===== src/rtl/lock_supervisor_if.sv =====
// Keypad-side bundle for lock_supervisor: digit handshake, control requests and status outputs.
// The slave modport is the supervisor; the master modport is the keypad/status side driving it.
interface lock_supervisor_if #(
    parameter int MAX_FAILS = 3
);
    localparam int FAIL_W = $clog2(MAX_FAILS + 1);

    logic              i_key_valid;
    logic [3:0]        i_key_digit;
    logic              o_key_ready;
    logic              i_cancel;
    logic              i_prog;
    logic              o_unlocked;
    logic              o_locked_out;
    logic              o_attempt_fail;
    logic              o_prog_done;
    logic [FAIL_W-1:0] o_fail_count;

    modport slave (
        input  i_key_valid, i_key_digit, i_cancel, i_prog,
        output o_key_ready, o_unlocked, o_locked_out, o_attempt_fail, o_prog_done, o_fail_count
    );

    modport master (
        output i_key_valid, i_key_digit, i_cancel, i_prog,
        input  o_key_ready, o_unlocked, o_locked_out, o_attempt_fail, o_prog_done, o_fail_count
    );
endinterface


===== src/rtl/lock_supervisor.sv =====
// Combination-lock attempt sequencer: digit collection, code check, unlock window, failure lockout.
// Define LOCK_PROG_EN to allow reprogramming the code from the unlock window (PROG state).
module lock_supervisor #(
    parameter int                    CODE_LEN       = 4,
    parameter logic [4*CODE_LEN-1:0] CODE           = 16'h9979,
    parameter int                    MAX_FAILS      = 3,
    parameter int                    LOCKOUT_CYCLES = 1000,
    parameter int                    UNLOCK_CYCLES  = 500,
    parameter int                    ENTRY_TIMEOUT  = 2000
) (
    input logic            clk,
    input logic            rst_n,
    lock_supervisor_if.slave bus
);
    localparam int BW     = 4 * CODE_LEN;
    localparam int CNT_W  = (CODE_LEN > 1) ? $clog2(CODE_LEN) : 1;
    localparam int FAIL_W = $clog2(MAX_FAILS + 1);
    localparam int T_AB   = (LOCKOUT_CYCLES > UNLOCK_CYCLES) ? LOCKOUT_CYCLES : UNLOCK_CYCLES;
    localparam int T_MAX  = (T_AB > ENTRY_TIMEOUT) ? T_AB : ENTRY_TIMEOUT;
    localparam int TW     = $clog2(T_MAX + 1);

    localparam logic [CNT_W-1:0] LAST_IDX = CNT_W'(CODE_LEN - 1);

    typedef enum logic [2:0] {
        ST_IDLE,
        ST_COLLECT,
        ST_CHECK,
        ST_OPEN,
        ST_LOCKOUT,
        ST_PROG
    } state_t;

    state_t            r_state;
    logic [BW-1:0]     r_buf;
    logic [CNT_W-1:0]  r_count;
    logic [TW-1:0]     r_timer;
    logic [FAIL_W-1:0] r_fail_count;
    logic              r_ready_en;
    logic              r_unlocked;
    logic              r_locked_out;
    logic              r_attempt_fail;

    logic              w_key_ready;
    logic              w_accept;
    logic [BW-1:0]     w_shifted;
    logic [BW-1:0]     w_code;
    logic              w_commit;

`ifdef LOCK_PROG_EN
    logic [BW-1:0]     r_code;
    logic              r_prog_done;
    logic              r_prog_commit;

    assign w_code   = r_code;
    assign w_commit = r_prog_commit;
    assign bus.o_prog_done = r_prog_done;
`else
    logic              w_unused_prog;

    assign w_code   = CODE;
    assign w_commit = 1'b0;
    assign w_unused_prog = bus.i_prog;
    assign bus.o_prog_done = 1'b0;
`endif

    // r_ready_en holds key_ready low through reset and for the first clock after release.
    assign w_key_ready = r_ready_en && !bus.i_cancel &&
                         (r_state == ST_IDLE || r_state == ST_COLLECT || r_state == ST_PROG);
    assign w_accept    = bus.i_key_valid && w_key_ready;
    assign w_shifted   = (r_buf << 4) | BW'(bus.i_key_digit);

    always_ff @(posedge clk or negedge rst_n) begin
        if (!rst_n) begin
            r_state        <= ST_IDLE;
            r_buf          <= '0;
            r_count        <= '0;
            r_timer        <= '0;
            r_fail_count   <= '0;
            r_ready_en     <= 1'b0;
            r_unlocked     <= 1'b0;
            r_locked_out   <= 1'b0;
            r_attempt_fail <= 1'b0;
`ifdef LOCK_PROG_EN
            r_code         <= CODE;
            r_prog_done    <= 1'b0;
            r_prog_commit  <= 1'b0;
`endif
        end else begin
            r_ready_en     <= 1'b1;
            r_attempt_fail <= 1'b0;
`ifdef LOCK_PROG_EN
            r_prog_done    <= 1'b0;
`endif
            case (r_state)
                ST_IDLE, ST_COLLECT: begin
                    if (bus.i_cancel) begin
                        r_state <= ST_IDLE;
                        r_buf   <= '0;
                        r_count <= '0;
                    end else if (w_accept) begin
                        r_buf   <= w_shifted;
                        r_timer <= TW'(ENTRY_TIMEOUT);
                        if (r_count == LAST_IDX) begin
                            r_state <= ST_CHECK;
                            r_count <= '0;
                        end else begin
                            r_state <= ST_COLLECT;
                            r_count <= r_count + CNT_W'(1);
                        end
                    end else if (r_state == ST_COLLECT) begin
                        if (r_timer == TW'(1)) begin
                            r_state <= ST_IDLE;
                            r_buf   <= '0;
                            r_count <= '0;
                        end else begin
                            r_timer <= r_timer - TW'(1);
                        end
                    end
                end

                // A completed PROG entry also passes through here, committing instead of comparing.
                ST_CHECK: begin
                    r_buf <= '0;
                    if (w_commit) begin
`ifdef LOCK_PROG_EN
                        r_code        <= r_buf;
                        r_prog_done   <= 1'b1;
                        r_prog_commit <= 1'b0;
`endif
                        r_state <= ST_IDLE;
                    end else if (r_buf == w_code) begin
                        r_state      <= ST_OPEN;
                        r_unlocked   <= 1'b1;
                        r_fail_count <= '0;
                        r_timer      <= TW'(UNLOCK_CYCLES);
                    end else if (int'(r_fail_count) + 1 >= MAX_FAILS) begin
                        r_state      <= ST_LOCKOUT;
                        r_locked_out <= 1'b1;
                        r_fail_count <= FAIL_W'(MAX_FAILS);
                        r_timer      <= TW'(LOCKOUT_CYCLES);
                    end else begin
                        r_state        <= ST_IDLE;
                        r_fail_count   <= r_fail_count + FAIL_W'(1);
                        r_attempt_fail <= 1'b1;
                    end
                end

                ST_OPEN: begin
                    if (bus.i_cancel) begin
                        r_state    <= ST_IDLE;
                        r_unlocked <= 1'b0;
`ifdef LOCK_PROG_EN
                    end else if (bus.i_prog) begin
                        r_state    <= ST_PROG;
                        r_unlocked <= 1'b0;
                        r_buf      <= '0;
                        r_count    <= '0;
                        r_timer    <= TW'(ENTRY_TIMEOUT);
`endif
                    end else if (r_timer == TW'(1)) begin
                        r_state    <= ST_IDLE;
                        r_unlocked <= 1'b0;
                    end else begin
                        r_timer <= r_timer - TW'(1);
                    end
                end

                ST_LOCKOUT: begin
                    if (r_timer == TW'(1)) begin
                        r_state      <= ST_IDLE;
                        r_locked_out <= 1'b0;
                        r_fail_count <= '0;
                    end else begin
                        r_timer <= r_timer - TW'(1);
                    end
                end

`ifdef LOCK_PROG_EN
                // Aborting PROG leaves r_code untouched and counts no failure.
                ST_PROG: begin
                    if (bus.i_cancel) begin
                        r_state <= ST_IDLE;
                        r_buf   <= '0;
                        r_count <= '0;
                    end else if (w_accept) begin
                        r_buf   <= w_shifted;
                        r_timer <= TW'(ENTRY_TIMEOUT);
                        if (r_count == LAST_IDX) begin
                            r_state       <= ST_CHECK;
                            r_prog_commit <= 1'b1;
                            r_count       <= '0;
                        end else begin
                            r_count <= r_count + CNT_W'(1);
                        end
                    end else if (r_timer == TW'(1)) begin
                        r_state <= ST_IDLE;
                        r_buf   <= '0;
                        r_count <= '0;
                    end else begin
                        r_timer <= r_timer - TW'(1);
                    end
                end
`endif

                default: begin
                    r_state <= ST_IDLE;
                end
            endcase
        end
    end

    assign bus.o_key_ready    = w_key_ready;
    assign bus.o_unlocked     = r_unlocked;
    assign bus.o_locked_out   = r_locked_out;
    assign bus.o_attempt_fail = r_attempt_fail;
    assign bus.o_fail_count   = r_fail_count;
endmodule


===== src/flat_wrapper.sv =====
// flat-port wrapper written by rule: the top's interface ports become plain ports
module lock_supervisor_flat 
#(
    parameter int                    CODE_LEN       = 4,
    parameter logic [4*CODE_LEN-1:0] CODE           = 16'h9979,
    parameter int                    MAX_FAILS      = 3,
    parameter int                    LOCKOUT_CYCLES = 1000,
    parameter int                    UNLOCK_CYCLES  = 500,
    parameter int                    ENTRY_TIMEOUT  = 2000
)
  (clk, rst_n, bus_i_key_valid, bus_i_key_digit, bus_i_cancel, bus_i_prog, bus_o_key_ready, bus_o_unlocked, bus_o_locked_out, bus_o_attempt_fail, bus_o_prog_done, bus_o_fail_count);
  lock_supervisor_if #(.MAX_FAILS(MAX_FAILS)) bus_i ();
  input logic clk;
  input logic rst_n;
  input wire logic [$bits(bus_i.i_key_valid)-1:0] bus_i_key_valid;
  input wire logic [$bits(bus_i.i_key_digit)-1:0] bus_i_key_digit;
  input wire logic [$bits(bus_i.i_cancel)-1:0] bus_i_cancel;
  input wire logic [$bits(bus_i.i_prog)-1:0] bus_i_prog;
  output wire logic [$bits(bus_i.o_key_ready)-1:0] bus_o_key_ready;
  output wire logic [$bits(bus_i.o_unlocked)-1:0] bus_o_unlocked;
  output wire logic [$bits(bus_i.o_locked_out)-1:0] bus_o_locked_out;
  output wire logic [$bits(bus_i.o_attempt_fail)-1:0] bus_o_attempt_fail;
  output wire logic [$bits(bus_i.o_prog_done)-1:0] bus_o_prog_done;
  output wire logic [$bits(bus_i.o_fail_count)-1:0] bus_o_fail_count;
  assign bus_i.i_key_valid = bus_i_key_valid;
  assign bus_i.i_key_digit = bus_i_key_digit;
  assign bus_i.i_cancel = bus_i_cancel;
  assign bus_i.i_prog = bus_i_prog;
  assign bus_o_key_ready = bus_i.o_key_ready;
  assign bus_o_unlocked = bus_i.o_unlocked;
  assign bus_o_locked_out = bus_i.o_locked_out;
  assign bus_o_attempt_fail = bus_i.o_attempt_fail;
  assign bus_o_prog_done = bus_i.o_prog_done;
  assign bus_o_fail_count = bus_i.o_fail_count;
  lock_supervisor #(.CODE_LEN(CODE_LEN), .CODE(CODE), .MAX_FAILS(MAX_FAILS), .LOCKOUT_CYCLES(LOCKOUT_CYCLES), .UNLOCK_CYCLES(UNLOCK_CYCLES), .ENTRY_TIMEOUT(ENTRY_TIMEOUT)) u_core (.clk(clk), .rst_n(rst_n), .bus(bus_i));
endmodule

===== config.mk =====
export PLATFORM = ihp-sg13g2
export DESIGN_NAME = lock_supervisor_flat
export DESIGN_NICKNAME = d
export VERILOG_FILES = /design/src/rtl/lock_supervisor_if.sv /design/src/rtl/lock_supervisor.sv /design/src/flat_wrapper.sv
export SDC_FILE = /design/constraint.sdc
export NUM_CORES = 1
export LEC_CHECK = 0
export BUFFER_PORTS_ARGS = -buffer_cell sg13g2_buf_1
export CAP_MARGIN = 10
export CORE_MARGIN = 25
export CORE_UTILIZATION = 30
export DETAILED_ROUTE_END_ITERATION = 8
export HOLD_SLACK_MARGIN = 0.1
export PLACE_DENSITY = 0.56
export SLEW_MARGIN = 30
export SYNTH_ARGS = -nofsm -noshare
export SYNTH_HDL_FRONTEND = slang
export SYNTH_SLANG_ARGS = --single-unit

===== constraint.sdc =====
create_clock -name clk -period 1.5 [get_ports clk]
set_clock_uncertainty 0.1 [all_clocks]
set_input_delay 0.075 -clock clk [delete_from_list [all_inputs] [get_ports clk]]
set_output_delay 0.075 -clock clk [all_outputs]
set_load 0.02 [all_outputs]

===== ihp-sg13g2_excerpts/config.mk =====
# From ihp-sg13g2/config.mk (excerpt)
# A value set with ?= is a default, which the design's own settings replace.
export DONT_USE_CELLS += \
sg13g2_lgcp_1 \
sg13g2_sighold \
sg13g2_slgcp_1 \
sg13g2_dfrbp_2
export MIN_ROUTING_LAYER    ?= Metal2
export MAX_ROUTING_LAYER    ?= Metal5

===== ihp-sg13g2_excerpts/tech.lef =====
# From ihp-sg13g2/lef/sg13g2_tech.lef (excerpt)
LAYER Metal1
  TYPE ROUTING ;
  DIRECTION HORIZONTAL ;
  PITCH 0.42 ;
  WIDTH 0.16 ;
END Metal1
LAYER Metal2
  TYPE ROUTING ;
  DIRECTION VERTICAL ;
  PITCH 0.48 ;
  WIDTH 0.20 ;
END Metal2
LAYER Metal3
  TYPE ROUTING ;
  DIRECTION HORIZONTAL ;
  PITCH 0.42 ;
  WIDTH 0.20 ;
END Metal3
LAYER Metal4
  TYPE ROUTING ;
  DIRECTION VERTICAL ;
  PITCH 0.48 ;
  WIDTH 0.20 ;
END Metal4
LAYER Metal5
  TYPE ROUTING ;
  DIRECTION HORIZONTAL ;
  PITCH 0.42 ;
  WIDTH 0.20 ;
END Metal5
# From ihp-sg13g2/lef/sg13g2_stdcell.lef (excerpt)
SITE CoreSite
  CLASS CORE ;
  SIZE 0.48 BY 3.78 ;
END CoreSite

===== ihp-sg13g2_excerpts/setRC.tcl =====
# From ihp-sg13g2/setRC.tcl (excerpt)
# kohm/um and pF/um, for estimates until the routed wires are extracted.
set_layer_rc -layer Metal2 -resistance 2.53519E-03 -capacitance 1.69121E-04
set_layer_rc -layer Metal3 -resistance 1.54329E-03 -capacitance 1.82832E-04
set_layer_rc -layer Metal4 -resistance 6.31424E-04 -capacitance 1.66454E-04
set_layer_rc -layer Metal5 -resistance 6.84051E-04 -capacitance 8.57431E-05
set_wire_rc -signal -resistance 2.07259E-03 -capacitance 1.73072E-04
set_wire_rc -clock -resistance 2.48603E-03 -capacitance 1.44812E-04

===== ihp-sg13g2_excerpts/cells.lib =====
/* Parts of the Liberty data used for synthesis and timing (excerpt, values as in the source).
   Cells: for some kinds of gate, the type with the most instances after synthesis of the first run.
   Some cells of the worst setup path after layout of the first run are included. Some of that
   path's arcs have their delay table, in full. Further tables are examples, with their first few
   index points only. Other cells, attributes and tables are omitted. */
/* ihp-sg13g2/lib/sg13g2_stdcell_typ_1p20V_25C.lib */
library (sg13g2_stdcell_typ_1p20V_25C) {
  delay_model : table_lookup;
  capacitive_load_unit (1,pf);
  leakage_power_unit : "1pW";
  time_unit : "1ns";
  voltage_unit : "1V";
  nom_temperature : 25;
  nom_voltage : 1.2;
  operating_conditions (sg13g2_stdcell_typ_1p20V_25C) {
    process : 1;
    temperature : 25;
    voltage : 1.2;
  }
  lu_table_template (TIMING_DELAY_7x7ds1) {
    variable_1 : input_net_transition;
    variable_2 : total_output_net_capacitance;
  }
  power_lut_template (passive_POWER_7x1ds1) {
    variable_1 : input_transition_time;
  }
  cell (sg13g2_a22oi_1) {
    area : 10.8486;
    cell_leakage_power : 138.865;
    pin (Y) {
      direction : "output";
      function : "!((A1*A2)+(B1*B2))";
      max_capacitance : 0.3;
    }
    pin (A1) {
      direction : "input";
      capacitance : 0.00310361;
    }
    pin (A2) {
      direction : "input";
      capacitance : 0.00309569;
    }
    pin (B1) {
      direction : "input";
      capacitance : 0.00303787;
    }
    pin (B2) {
      direction : "input";
      capacitance : 0.00301539;
    }
  }
  cell (sg13g2_buf_2) {
    area : 9.072;
    pin (X) {
      direction : "output";
      function : "A";
      max_capacitance : 0.6;
      timing () {
        related_pin : "A";
        timing_sense : positive_unate;
        timing_type : combinational;
        cell_rise (TIMING_DELAY_7x7ds1) {
          index_1 ("0.0186, 0.0966, 0.174, 0.3294, 0.6408, 1.263, 2.5074");
          index_2 ("0.001, 0.0468, 0.078, 0.1296, 0.216, 0.36, 0.6");
          values ( \
            "0.0560683, 0.126202, 0.169967, 0.241918, 0.362315, 0.562233, 0.895548", \
            "0.0935084, 0.164723, 0.20844, 0.280341, 0.400506, 0.601202, 0.934418", \
            "0.117733, 0.190429, 0.234213, 0.306203, 0.42641, 0.626761, 0.960431", \
            "0.152792, 0.229717, 0.272788, 0.344359, 0.46425, 0.664215, 0.997503", \
            "0.200937, 0.287749, 0.330368, 0.401223, 0.520785, 0.719891, 1.05289", \
            "0.26609, 0.368462, 0.411913, 0.48229, 0.601108, 0.800279, 1.13212", \
            "0.354724, 0.48041, 0.528316, 0.600564, 0.719995, 0.917843, 1.24889" \
          );
        }
      }
    }
    pin (A) {
      direction : "input";
      capacitance : 0.00261926;
    }
  }
  cell (sg13g2_dfrbpq_1) {
    area : 48.9888;
    cell_leakage_power : 510.516;
    pin (Q) {
      direction : "output";
      function : "IQ";
      max_capacitance : 0.3;
    }
    pin (CLK) {
      direction : "input";
      capacitance : 0.00276968;
      internal_power () {
        rise_power (passive_POWER_7x1ds1) {
          index_1 ("0.0186, 0.0966");
          values ( \
            "0.0110468, 0.0106605" \
          );
        }
      }
    }
    pin (D) {
      direction : "input";
      capacitance : 0.00141962;
    }
    pin (RESET_B) {
      direction : "input";
      capacitance : 0.00508666;
    }
    ff (IQ,IQN) {
      clear : "RESET_B'";
      clocked_on : "CLK";
      next_state : "D";
    }
  }
  cell (sg13g2_inv_1) {
    area : 5.4432;
    cell_leakage_power : 63.0032;
    pin (Y) {
      direction : "output";
      function : "!(A)";
      max_capacitance : 0.3;
    }
    pin (A) {
      direction : "input";
      capacitance : 0.00286745;
    }
  }
  cell (sg13g2_nand2_1) {
    area : 7.2576;
    cell_leakage_power : 81.2456;
    pin (Y) {
      direction : "output";
      function : "!(A*B)";
      max_capacitance : 0.3;
    }
    pin (A) {
      direction : "input";
      capacitance : 0.00288593;
    }
    pin (B) {
      direction : "input";
      capacitance : 0.00297812;
    }
  }
  cell (sg13g2_nand2b_1) {
    area : 9.072;
    pin (Y) {
      direction : "output";
      function : "!(!A_N*B)";
      max_capacitance : 0.3;
      timing () {
        related_pin : "A_N";
        timing_sense : positive_unate;
        timing_type : combinational;
        cell_rise (TIMING_DELAY_7x7ds1) {
          index_1 ("0.0186, 0.0966, 0.174, 0.3294, 0.6408, 1.263, 2.5074");
          index_2 ("0.001, 0.0234, 0.039, 0.0648, 0.108, 0.18, 0.3");
          values ( \
            "0.0520899, 0.117563, 0.161084, 0.23316, 0.35317, 0.5536, 0.887144", \
            "0.0854411, 0.151485, 0.195193, 0.267197, 0.387421, 0.587662, 0.921631", \
            "0.106475, 0.173123, 0.216762, 0.288729, 0.409, 0.609352, 0.943071", \
            "0.136113, 0.205001, 0.248552, 0.320037, 0.440378, 0.640785, 0.97438", \
            "0.176159, 0.251246, 0.294552, 0.365985, 0.48575, 0.68581, 1.01954", \
            "0.230913, 0.318409, 0.361631, 0.432675, 0.552261, 0.75204, 1.08467", \
            "0.301708, 0.409804, 0.456663, 0.529058, 0.649462, 0.848381, 1.18183" \
          );
        }
      }
    }
    pin (A_N) {
      direction : "input";
      capacitance : 0.00224218;
    }
    pin (B) {
      direction : "input";
      capacitance : 0.00302537;
    }
  }
  cell (sg13g2_o21ai_1) {
    area : 9.072;
    cell_leakage_power : 126.64;
    pin (Y) {
      direction : "output";
      function : "!((A1+A2)*B1)";
      max_capacitance : 0.3;
    }
    pin (A1) {
      direction : "input";
      capacitance : 0.00337155;
    }
    pin (A2) {
      direction : "input";
      capacitance : 0.0033406;
    }
    pin (B1) {
      direction : "input";
      capacitance : 0.00320963;
    }
  }
}

# Yosys cells after proc, flatten, opt, wreduce, memory -nomap -nowiden
# Cells that the tools add are included.
# op_classes
addsub	4
magnitude_cmp	1
eq_ne	19
muxes	40
bitwise_logic	1
reduce_logical	20
# ops
cell	count
$mux W11	7
$mux W16	4
$pmux W11 S4	1
$ge A32 B3 Y1 const B	1
$pmux W16 S2	1
$mux W3	7
$eq A16 B16 Y1 const B	1
$mux W2	8
$or A16 B4 Y16	1
$pmux W3 S4	1
$eq A11 B1 Y1 const B	1
$sub A11 B1 Y11 const B	1
$reduce_and A3 Y1	3
$mux W1	8
$ne A4 B2 Y1 const B	2
$eq A3 B2 Y1 const B	2
$eq A3 B3 Y1 const B	2
$ne A2 B1 Y1 const B	3
$ne A2 B2 Y1 const B	3
$ne A3 B1 Y1 const B	2
$reduce_bool A2 Y1	3
$reduce_bool A3 Y1	2
$reduce_and A5 Y1	1
$add A2 B1 Y2 const B	2
14 further kinds	18
# word_totals
reg_bits	38
in_bits	9
out_inout_bits	7

# Logic depth before layout (Yosys ltp)
# Gate-level depths: netlist of the first run.
# logic_depth
depth_word	8
depth_mapped	8

# Least setup slack after synthesis of the first run
# OpenSTA, ideal clock, no wires.
# synth_timing
path_kind	register -> register
start	reg u_core.r_timer[5]
end	reg u_core.r_buf[10]
setup_ps	118
arrival_time_ps	1031
required_time_ps	1282
path_slack_ps	251
path_stages_with_launch	9
path_cell_list	dfrbpq_1 > nor4_2 > and4_1 > buf_8 > o21ai_1 > buf_4 > buf_16 > a22oi_1 > inv_1
# synth_between
elab_chain_len	3
# synth_lines
item	line_no	source
from (decl)	lock_supervisor.sv:36	logic [TW-1:0] r_timer;
from (signal assigned)	lock_supervisor.sv:102	r_timer <= TW'(ENTRY_TIMEOUT);
from (signal assigned)	lock_supervisor.sv:116	r_timer <= r_timer - TW'(1);
from (signal assigned)	lock_supervisor.sv:135	r_timer <= TW'(UNLOCK_CYCLES);
$eq A11 B1 Y1	lock_supervisor.sv:111	if (r_timer == TW'(1)) begin
$ne A4 B2 Y1 (no source line)	--	
$reduce_and A3 Y1 (no source line)	--	
to (signal assigned)	lock_supervisor.sv:101	r_buf <= w_shifted;
to (decl)	lock_supervisor.sv:34	logic [BW-1:0] r_buf;
# Every way passes these cells.
# A chain may end at the register's enable or synchronous reset.

# Worst setup path in the final report of the first run
# layout_timing
start	reg u_core.r_timer[8]
end	reg u_core.r_timer[0]
# layout_between
elab_chain_len	6
elab_cells_between_ends	7
cone_classes	eq/ne (1); mux (6)
# layout_lines
item	line_no
$eq A11 B1 Y1 (*)	lock_supervisor.sv:111, lock_supervisor.sv:160, lock_supervisor.sv:169
$mux W11 (*)	--
$mux W11 (3 in series)	--
$pmux W11 S4 (*)	--
# Every way passes the cells marked *; elsewhere a longest branch is shown, timed or not. The select of a mux whose other input is x is not followed.

# Use of the excerpt's cells after synthesis of the first run
# synth_cells_by_type
lib_cell	count	area_um2
dfrbpq_1	38	1861.6
inv_1	31	168.7
a22oi_1	25	271.2
nand2_1	21	152.4
o21ai_1	17	154.2
nand2b_1	10	90.7
buf_2	5	45.4
other types (27)	88	979.8
total	235	3724.0

# Worst setup path after layout of the first run, arc by arc
# Extracted parasitics: loads include the wires, and delays are computed at the effective capacitance, not at the whole load.
# layout_launch
path_kind	register -> register
launch_clock_arrival_ns	0.2271
# layout_path_arcs
lib_cell	arc	edges	wire_delay_in_ns	in_slew_ns	load_cap_pF	cell_delay_ns	t_out_ns
dfrbpq_1	CLK to Q	rise to fall	0.0000	0.0431	0.0184	0.2085	0.4356
nor4_1	B to Y	fall to rise	0.0003	0.0642	0.0121	0.2584	0.6942
and4_1	C to X	rise to rise	0.0002	0.2530	0.0113	0.2424	0.9368
buf_2	A to X	rise to rise	0.0000	0.0713	0.0392	0.1399	1.0767
nand2b_1	A_N to Y	rise to rise	0.0002	0.0892	0.0049	0.0937	1.1706
nand4_1	D to Y	rise to fall	0.0000	0.0475	0.0055	0.1286	1.2993
o21ai_1	B1 to Y	fall to rise	0.0001	0.1095	0.0033	0.0623	1.3616
# layout_path_end
arrival_time_ns	1.3616
required_time_ns	1.4975
path_slack_ns	0.1359

==> results of run 1 <==
==> critical path, delay by kind of cell (launching register included) <==
family	cells	cell delay (ns)
flops	1	0.21
buf+inv	1	0.14
simple gates	4	0.72
compound gates	1	0.06
==> Yosys cell counts <==
cell type	instances
and2_1	3
nand3b_1	2
or2_1	3
buf_2	5
nand2b_1	10
a22oi_1	25
o21ai_1	17
a221oi_1	5
mux2_1	1
nand2_1	21
dfrbpq_1	38
nand4_1	5
xor2_1	1
and3_1	2
nor4_1	6
or3_1	1
a21o_1	9
a21oi_1	4
nor4_2	1
inv_1	31
and4_1	1
xnor2_1	1
buf_1	2
or4_1	2
nor2b_1	2
tiehi	1
buf_8	1
tielo	1
nor3_1	4
nand3_1	16
buf_4	1
nor2_1	10
buf_16	1
nor2_2	2
==> cell families (layout without fill, tap and decap cells) <==
group / after synthesis / after routing / synth area share (%)
XOR/XNOR: 2 / 2 / 0.780
AND/OR/NAND/NOR: 91 / 91 / 22.6
multiplexers: 1 / 1 / 0.487
AO/OA/AOI/OAI: 60 / 60 / 17.4
other: 2 / 2 / 0.390
buffers and inverters: 41 / 92 / 8.38
flip-flops: 38 / 38 / 50.0
==> registers in the layout, summed over array words and instances (netlist names), 2 cells and up <==
signal,count
u_core.bus.o_fail_count,2
u_core.r_buf,16
u_core.r_count,2
u_core.r_state,3
u_core.r_timer,11
==> power breakdown <==
group          switching, mW  internal (mW)
Clock                  0.229          0.224
Sequential            0.0797           1.51
Combinational          0.153          0.127
Total                  0.461           1.86
==> per-stage QoR <==
step / hold WS (ns) / power, mW / instance area, um2 / std cells
finish: 0.155 / 2.33 / 4150 / 286
detailed placement: 0.171 / 1.88 / 3880 / 266
global placement: 0.164 / 1.87 / 3880 / 266
global route: 0.148 / 2.44 / 4150 / 286
CTS: 0.136 / 2.34 / 4120 / 283
floorplan: 0.0720 / 1.79 / 3720 / 235
==> timing repair <==
action	4_1_cts	5_1_grt
setup buffers	0	3
setup endpoints to repair	0	7
hold buffers	6	0
hold endpoints to repair	8	0
==> final timing paths <==
check                      slack (ns)                    start  cells past startpoint                      end
setup / recovery                 0.14        u_core.r_timer[8]                      6        u_core.r_timer[0]
hold / removal                   0.15          bus_i_key_valid                      4       u_core.r_timer[10]
setup reg to reg                 0.14        u_core.r_timer[8]                      6        u_core.r_timer[0]
hold reg to reg                  0.19  u_core.bus.o_locked_out                      2  u_core.bus.o_locked_out
max in group asynchronous        0.54                    rst_n                      4  u_core.bus.o_locked_out
min in group asynchronous        0.44                    rst_n                      2        u_core.r_timer[8]
==> layout make-up <==
type                       count  area (um2)  share of cell area, %
sequential                    38        1860                   44.9
clock inverter                 2        10.9                  0.263
inverter                      31         169                   4.07
timing repair buffer          50         423                   10.2
clock buffer                   9         131                   3.15
multi-input combinational    154        1540                   37.1
tie                            2        14.5                  0.350
==> layer usage <==
layer   track usage (%)  share of wire, %  routed length (um)
Metal5                0                 0                   0
Metal4                0              0.96                  63
Metal3             6.27                47                3080
Metal2             9.09                52                3430
==> impl_metrics.toml, run 1 <==
[sta]
min_period_over_period_pct = 90.9
tightest_slew_ns = 0.306
hold_violations = 0
setup-violations-final = 0
setup_slack_ns = 0.136
rsz0062_at_grt = "no"
clock.fmax_ghz = 0.733
min_period_ns = 1.36
setup_tns_ns = 0
finalMaxSlewViolations = 0
relSlewSlack_pct = 87.8
fanout_violations = 0

[setup_path]
worstSetupStartpointType = "flip-flop"
crit_path_cell_trace = "nor4_1, and4_1, buf_2, nand2b_1, nand4_1, o21ai_1"
path_max_fanout = 8
path_class = "reg2reg"
arrival_ns = 1.36
slowest_delay_ns = 0.26
crit_required_ns = 1.50
setup.worst_path.end_class = "flip-flop"
slowest_stage = "nor4_1"

[clock_network]
clkTransAtPathRegs_ns = 0.04
cts_tree = "built"
h-tree-depth = 3
cts_buffers = 9
ctsResizeCount = 0
clock-sinks = 38
cts_root_buffer = "buf_4"
insertion_delay_ns = 0.23
clock_path_buffers = 2

[yosys]
yosysSeqAreaShare_pct = 50.0
synth_cell_type_count = 34
synth_nets = 244
synth_warnings = 1
synth_top_cells_by_area = "dfrbpq_1, a22oi_1, inv_1, o21ai_1, nand2_1"
synth.avg_cell_area_um2 = 15.9
synthCells = 235
yosys.area.top_type_share_pct = 50.0
netlist_area_um2 = 3720
yosysTopAreaCell = "dfrbpq_1"
ys_ff_latch = 38

[pwr]
powerDensity_nw_per_um2 = 561
peakVddDrop_mv = 4.08
power_leakage_nw = 514

[final_layout]
antennaDiodeCount = 0
drive_above_1_share_pct = 5.24
final_common_cell = "buf_1"
nFillCells = 805
final_cell_mix = "buf_1, dfrbpq_1, inv_1"
num-nets-final = 295
areaGrowthSynthToFinish_pct = 11.3
post-route-util_pct = 34.1

[floorplan]
core_area_um2 = 12200
fp.dieH_um = 161
die_w_um = 161
tap-cell-count = 0
ios = 16
fp.dieArea_um2 = 26100
start_util_pct = 30.6
rows = 29

[global_route]
grt_max_degree = 9
antenna_found_initial = 0
grt_pass1_wl_mm = 11.2
grt_usage_pct = 3.77
grt_pass1_vias = 1849
overflow = 0

[min_path]
min_path_type = "in2reg"

[routing]
ant_nets = 0
routed_via_density = 6.15
wl_per_cell_um = 23.0
totalWireLength_mm = 6.58
drc = 0
via_count = 1760
drt_iter0_markers = 141
first_pass_iters = 4

[placed_design]
place.gp.congestion = 0.473
pre_cts_slack_ns = 0.0714
hpwl_mm = 5.07
numPortBuffers = 13

[outcome]
status = "completed"

[job]
max_cap_viol_count = 0
(Power assumes the default switching activity.)
==> run 2: changes to the inputs <==
--- a/config.mk
+++ b/config.mk
@@ -5,13 +5,14 @@
 export SDC_FILE = /design/constraint.sdc
 export NUM_CORES = 1
 export LEC_CHECK = 0
-export BUFFER_PORTS_ARGS = -buffer_cell sg13g2_buf_1
 export CAP_MARGIN = 10
 export CORE_MARGIN = 25
 export CORE_UTILIZATION = 30
 export DETAILED_ROUTE_END_ITERATION = 8
+export DONT_BUFFER_PORTS = 1
+export GPL_TIMING_DRIVEN = 1
 export HOLD_SLACK_MARGIN = 0.1
-export PLACE_DENSITY = 0.56
+export PLACE_DENSITY = 0.54
 export SLEW_MARGIN = 30
 export SYNTH_ARGS = -nofsm -noshare
 export SYNTH_HDL_FRONTEND = slang
==> constraint.sdc (replaced) <==
create_clock -name clk -period 1.4 [get_ports clk]
set_clock_uncertainty 0.1 [all_clocks]
set_input_delay 0.07 -clock clk [delete_from_list [all_inputs] [get_ports clk]]
set_output_delay 0.07 -clock clk [all_outputs]
set_load 0.02 [all_outputs]
==> run 2 against run 1 <==
  * The flow now finishes with violations (max-fanout violations)
  * Register-to-register slack about the same
  * Clock-buffer cell count unchanged
  * Via count increased by 0.68%
  * Sequential power increased by 8%
  * Critical path depth increased by 1
  * Total power increased by 7.1%
  * Cell count decreased by 5.6%
  * Combinational power increased by 7.5%
  * First-iteration DRC count decreased by 31%
  * Largest cell class unchanged
==> impl_metrics.toml, run 2 (synthesis gave the netlist of run 1 again) <==
[final_layout]
final_common_cell = "dfrbpq_1"
nFillCells = 807
layout.cells.non_filler = 270
register_area_um2 = 1860
num-nets-final = 279
post-route-util_pct = 34.0
areaGrowthSynthToFinish_pct = 11.0
final_cell_mix = "dfrbpq_1, inv_1, a22oi_1"
antennaDiodeCount = 0
top_regs = "u_core.r_buf (16), u_core.r_timer (11), u_core.r_state (3)"
multi_input_area_um2 = 1570
drive_above_1_share_pct = 9.26
top_register = "u_core.r_buf"
largest_reg_flops = 16

[routing]
via_count = 1772
drt_iter0_markers = 97
first_pass_iters = 4
wl_per_cell_um = 25.3
ant_nets = 0
routed_via_density = 6.56
drc = 0
totalWireLength_mm = 6.84

[floorplan]
die_w_um = 161
rows = 29
tap-cell-count = 0
fp.dieH_um = 161
core_area_um2 = 12200
start_util_pct = 30.6
fp.dieArea_um2 = 26100
ios = 16

[setup_path]
crit_top_cell = "a21o_1"
slowest_stage = "dlygate4sd3_1"
r2r-start = "u_core.r_buf[9]"
setup.worst_path.end_class = "flip-flop"
crit_required_ns = 1.41
path_class = "in2reg"
slowest_delay_ns = 0.42
crit_path_cell_trace = "dlygate4sd3_1, nand3b_1, a21o_1, buf_1, o21ai_1, nand3_1, a21o_1"
path_max_fanout = 8
arrival_ns = 1.30
cp-startpoint = "bus_i_cancel"
worstSetupStartpointType = "input pin"

[outcome]
status = "finished, violations left"
violations = "max-fanout violations"

[sta]
rsz0062_at_grt = "no"
clock.fmax_ghz = 0.772
tightest_slew_ns = 0.262
hold_violations = 0
setup_slack_ns = 0.104
setup_tns_ns = 0
min_period_over_period_pct = 92.6
min_period_ns = 1.30
relSlewSlack_pct = 89.5
setup-violations-final = 0
finalMaxSlewViolations = 0
fanout_violations = 1

[global_route]
grt_max_degree = 39
grt_pass1_wl_mm = 11.0
antenna_found_initial = 0
grt_usage_pct = 3.77
grt_pass1_vias = 1827
overflow = 0

[pwr]
power_leakage_nw = 515
powerDensity_nw_per_um2 = 603
peakVddDrop_mv = 4.88

[placed_design]
placedCellCount = 249
place.gp.congestion = 0.479
numPortBuffers = 0
hpwl_mm = 5.01
pre_cts_slack_ns = 0.0431

[min_path]
worstHoldStart = "bus_i_cancel"
min_path_type = "in2reg"

[clock_network]
clock-sinks = 38
cts_root_buffer = "buf_4"
clkTransAtPathRegs_ns = 0.04
cts_tree = "built"
h-tree-depth = 3
insertion_delay_ns = 0.22
cts_buffers = 9
clock_path_buffers = 2

[job]
max_cap_viol_count = 0
-- run 2: cell count changes in the layout (fill, tap and decap cells not counted) --
cell           previous run  this run
buf_1                    41        18
buf_16                    0         1
buf_2                     3         7
buf_8                     0         1
dfrbpq_1                 38        37
dfrbpq_2                  0         1
dlygate4sd3_1             6         7
nor4_1                    6         3
nor4_2                    1         4
-- run 2: metrics by stage --
step | hold slack, ns | cell area, um2 | power, mW
floorplan | 0.0670 | 3720 | 1.92
detailed placement | 0.0986 | 3780 | 1.99
global route | 0.165 | 4140 | 2.62
CTS | -0.124 | 4020 | 2.49
finish | 0.163 | 4140 | 2.49
global placement | 0.0975 | 3780 | 1.98
-- run 2: power breakdown --
group | internal [mW] | switching (mW)
logic | 0.138 | 0.163
clock network | 0.240 | 0.244
registers | 1.62 | 0.0852
total | 2.00 | 0.492
-- run 2: timing repair --
action	CTS	global route
gates resized for setup	0	5
endpoints found under the setup margin	0	20
setup buffers	0	2
endpoints found under the hold margin	52	38
hold buffers	6	2
-- run 2: path summary, 6_finish.rpt --
path	to	slack [ns]	cells after the start
setup reg to reg	u_core.r_timer[2]	0.14	7
min in group asynchronous	u_core.bus.o_attempt_fail	0.40	2
max in group asynchronous	u_core.r_buf[11]	0.76	2
hold reg to reg	u_core.r_buf[15]	0.20	2
hold / removal	u_core.r_timer[3]	0.16	5
setup / recovery	u_core.r_timer[2]	0.10	7
-- run 2: critical path, delay by kind of cell --
family                 cells  cell delay (ns)
AND/OR/NAND/NOR            2             0.26
AO/OA/AOI/OAI              3             0.43
buffers and inverters      2             0.55
-- run 2: per-layer routing --
| metal | routed length [um] | up-vias | global-route usage [%] |
|---|---|---|---|
| Metal1 | - | 924 | - |
| Metal2 | 3560 | 821 | 9.27 |
| Metal3 | 3140 | 27 | 6.14 |
| Metal4 | 130 | 0 | 0 |
| Metal5 | 0 | - | 0 |
-- run 2: layout make-up --
class	count	share of cell area (%)
flip-flops and latches	38	45.1
tie cells	2	0.351
inverters	31	4.08
repair buffers	34	9.13
multi-input cells	154	38.0
clock buffers	9	3.16
clock inverters	2	0.263
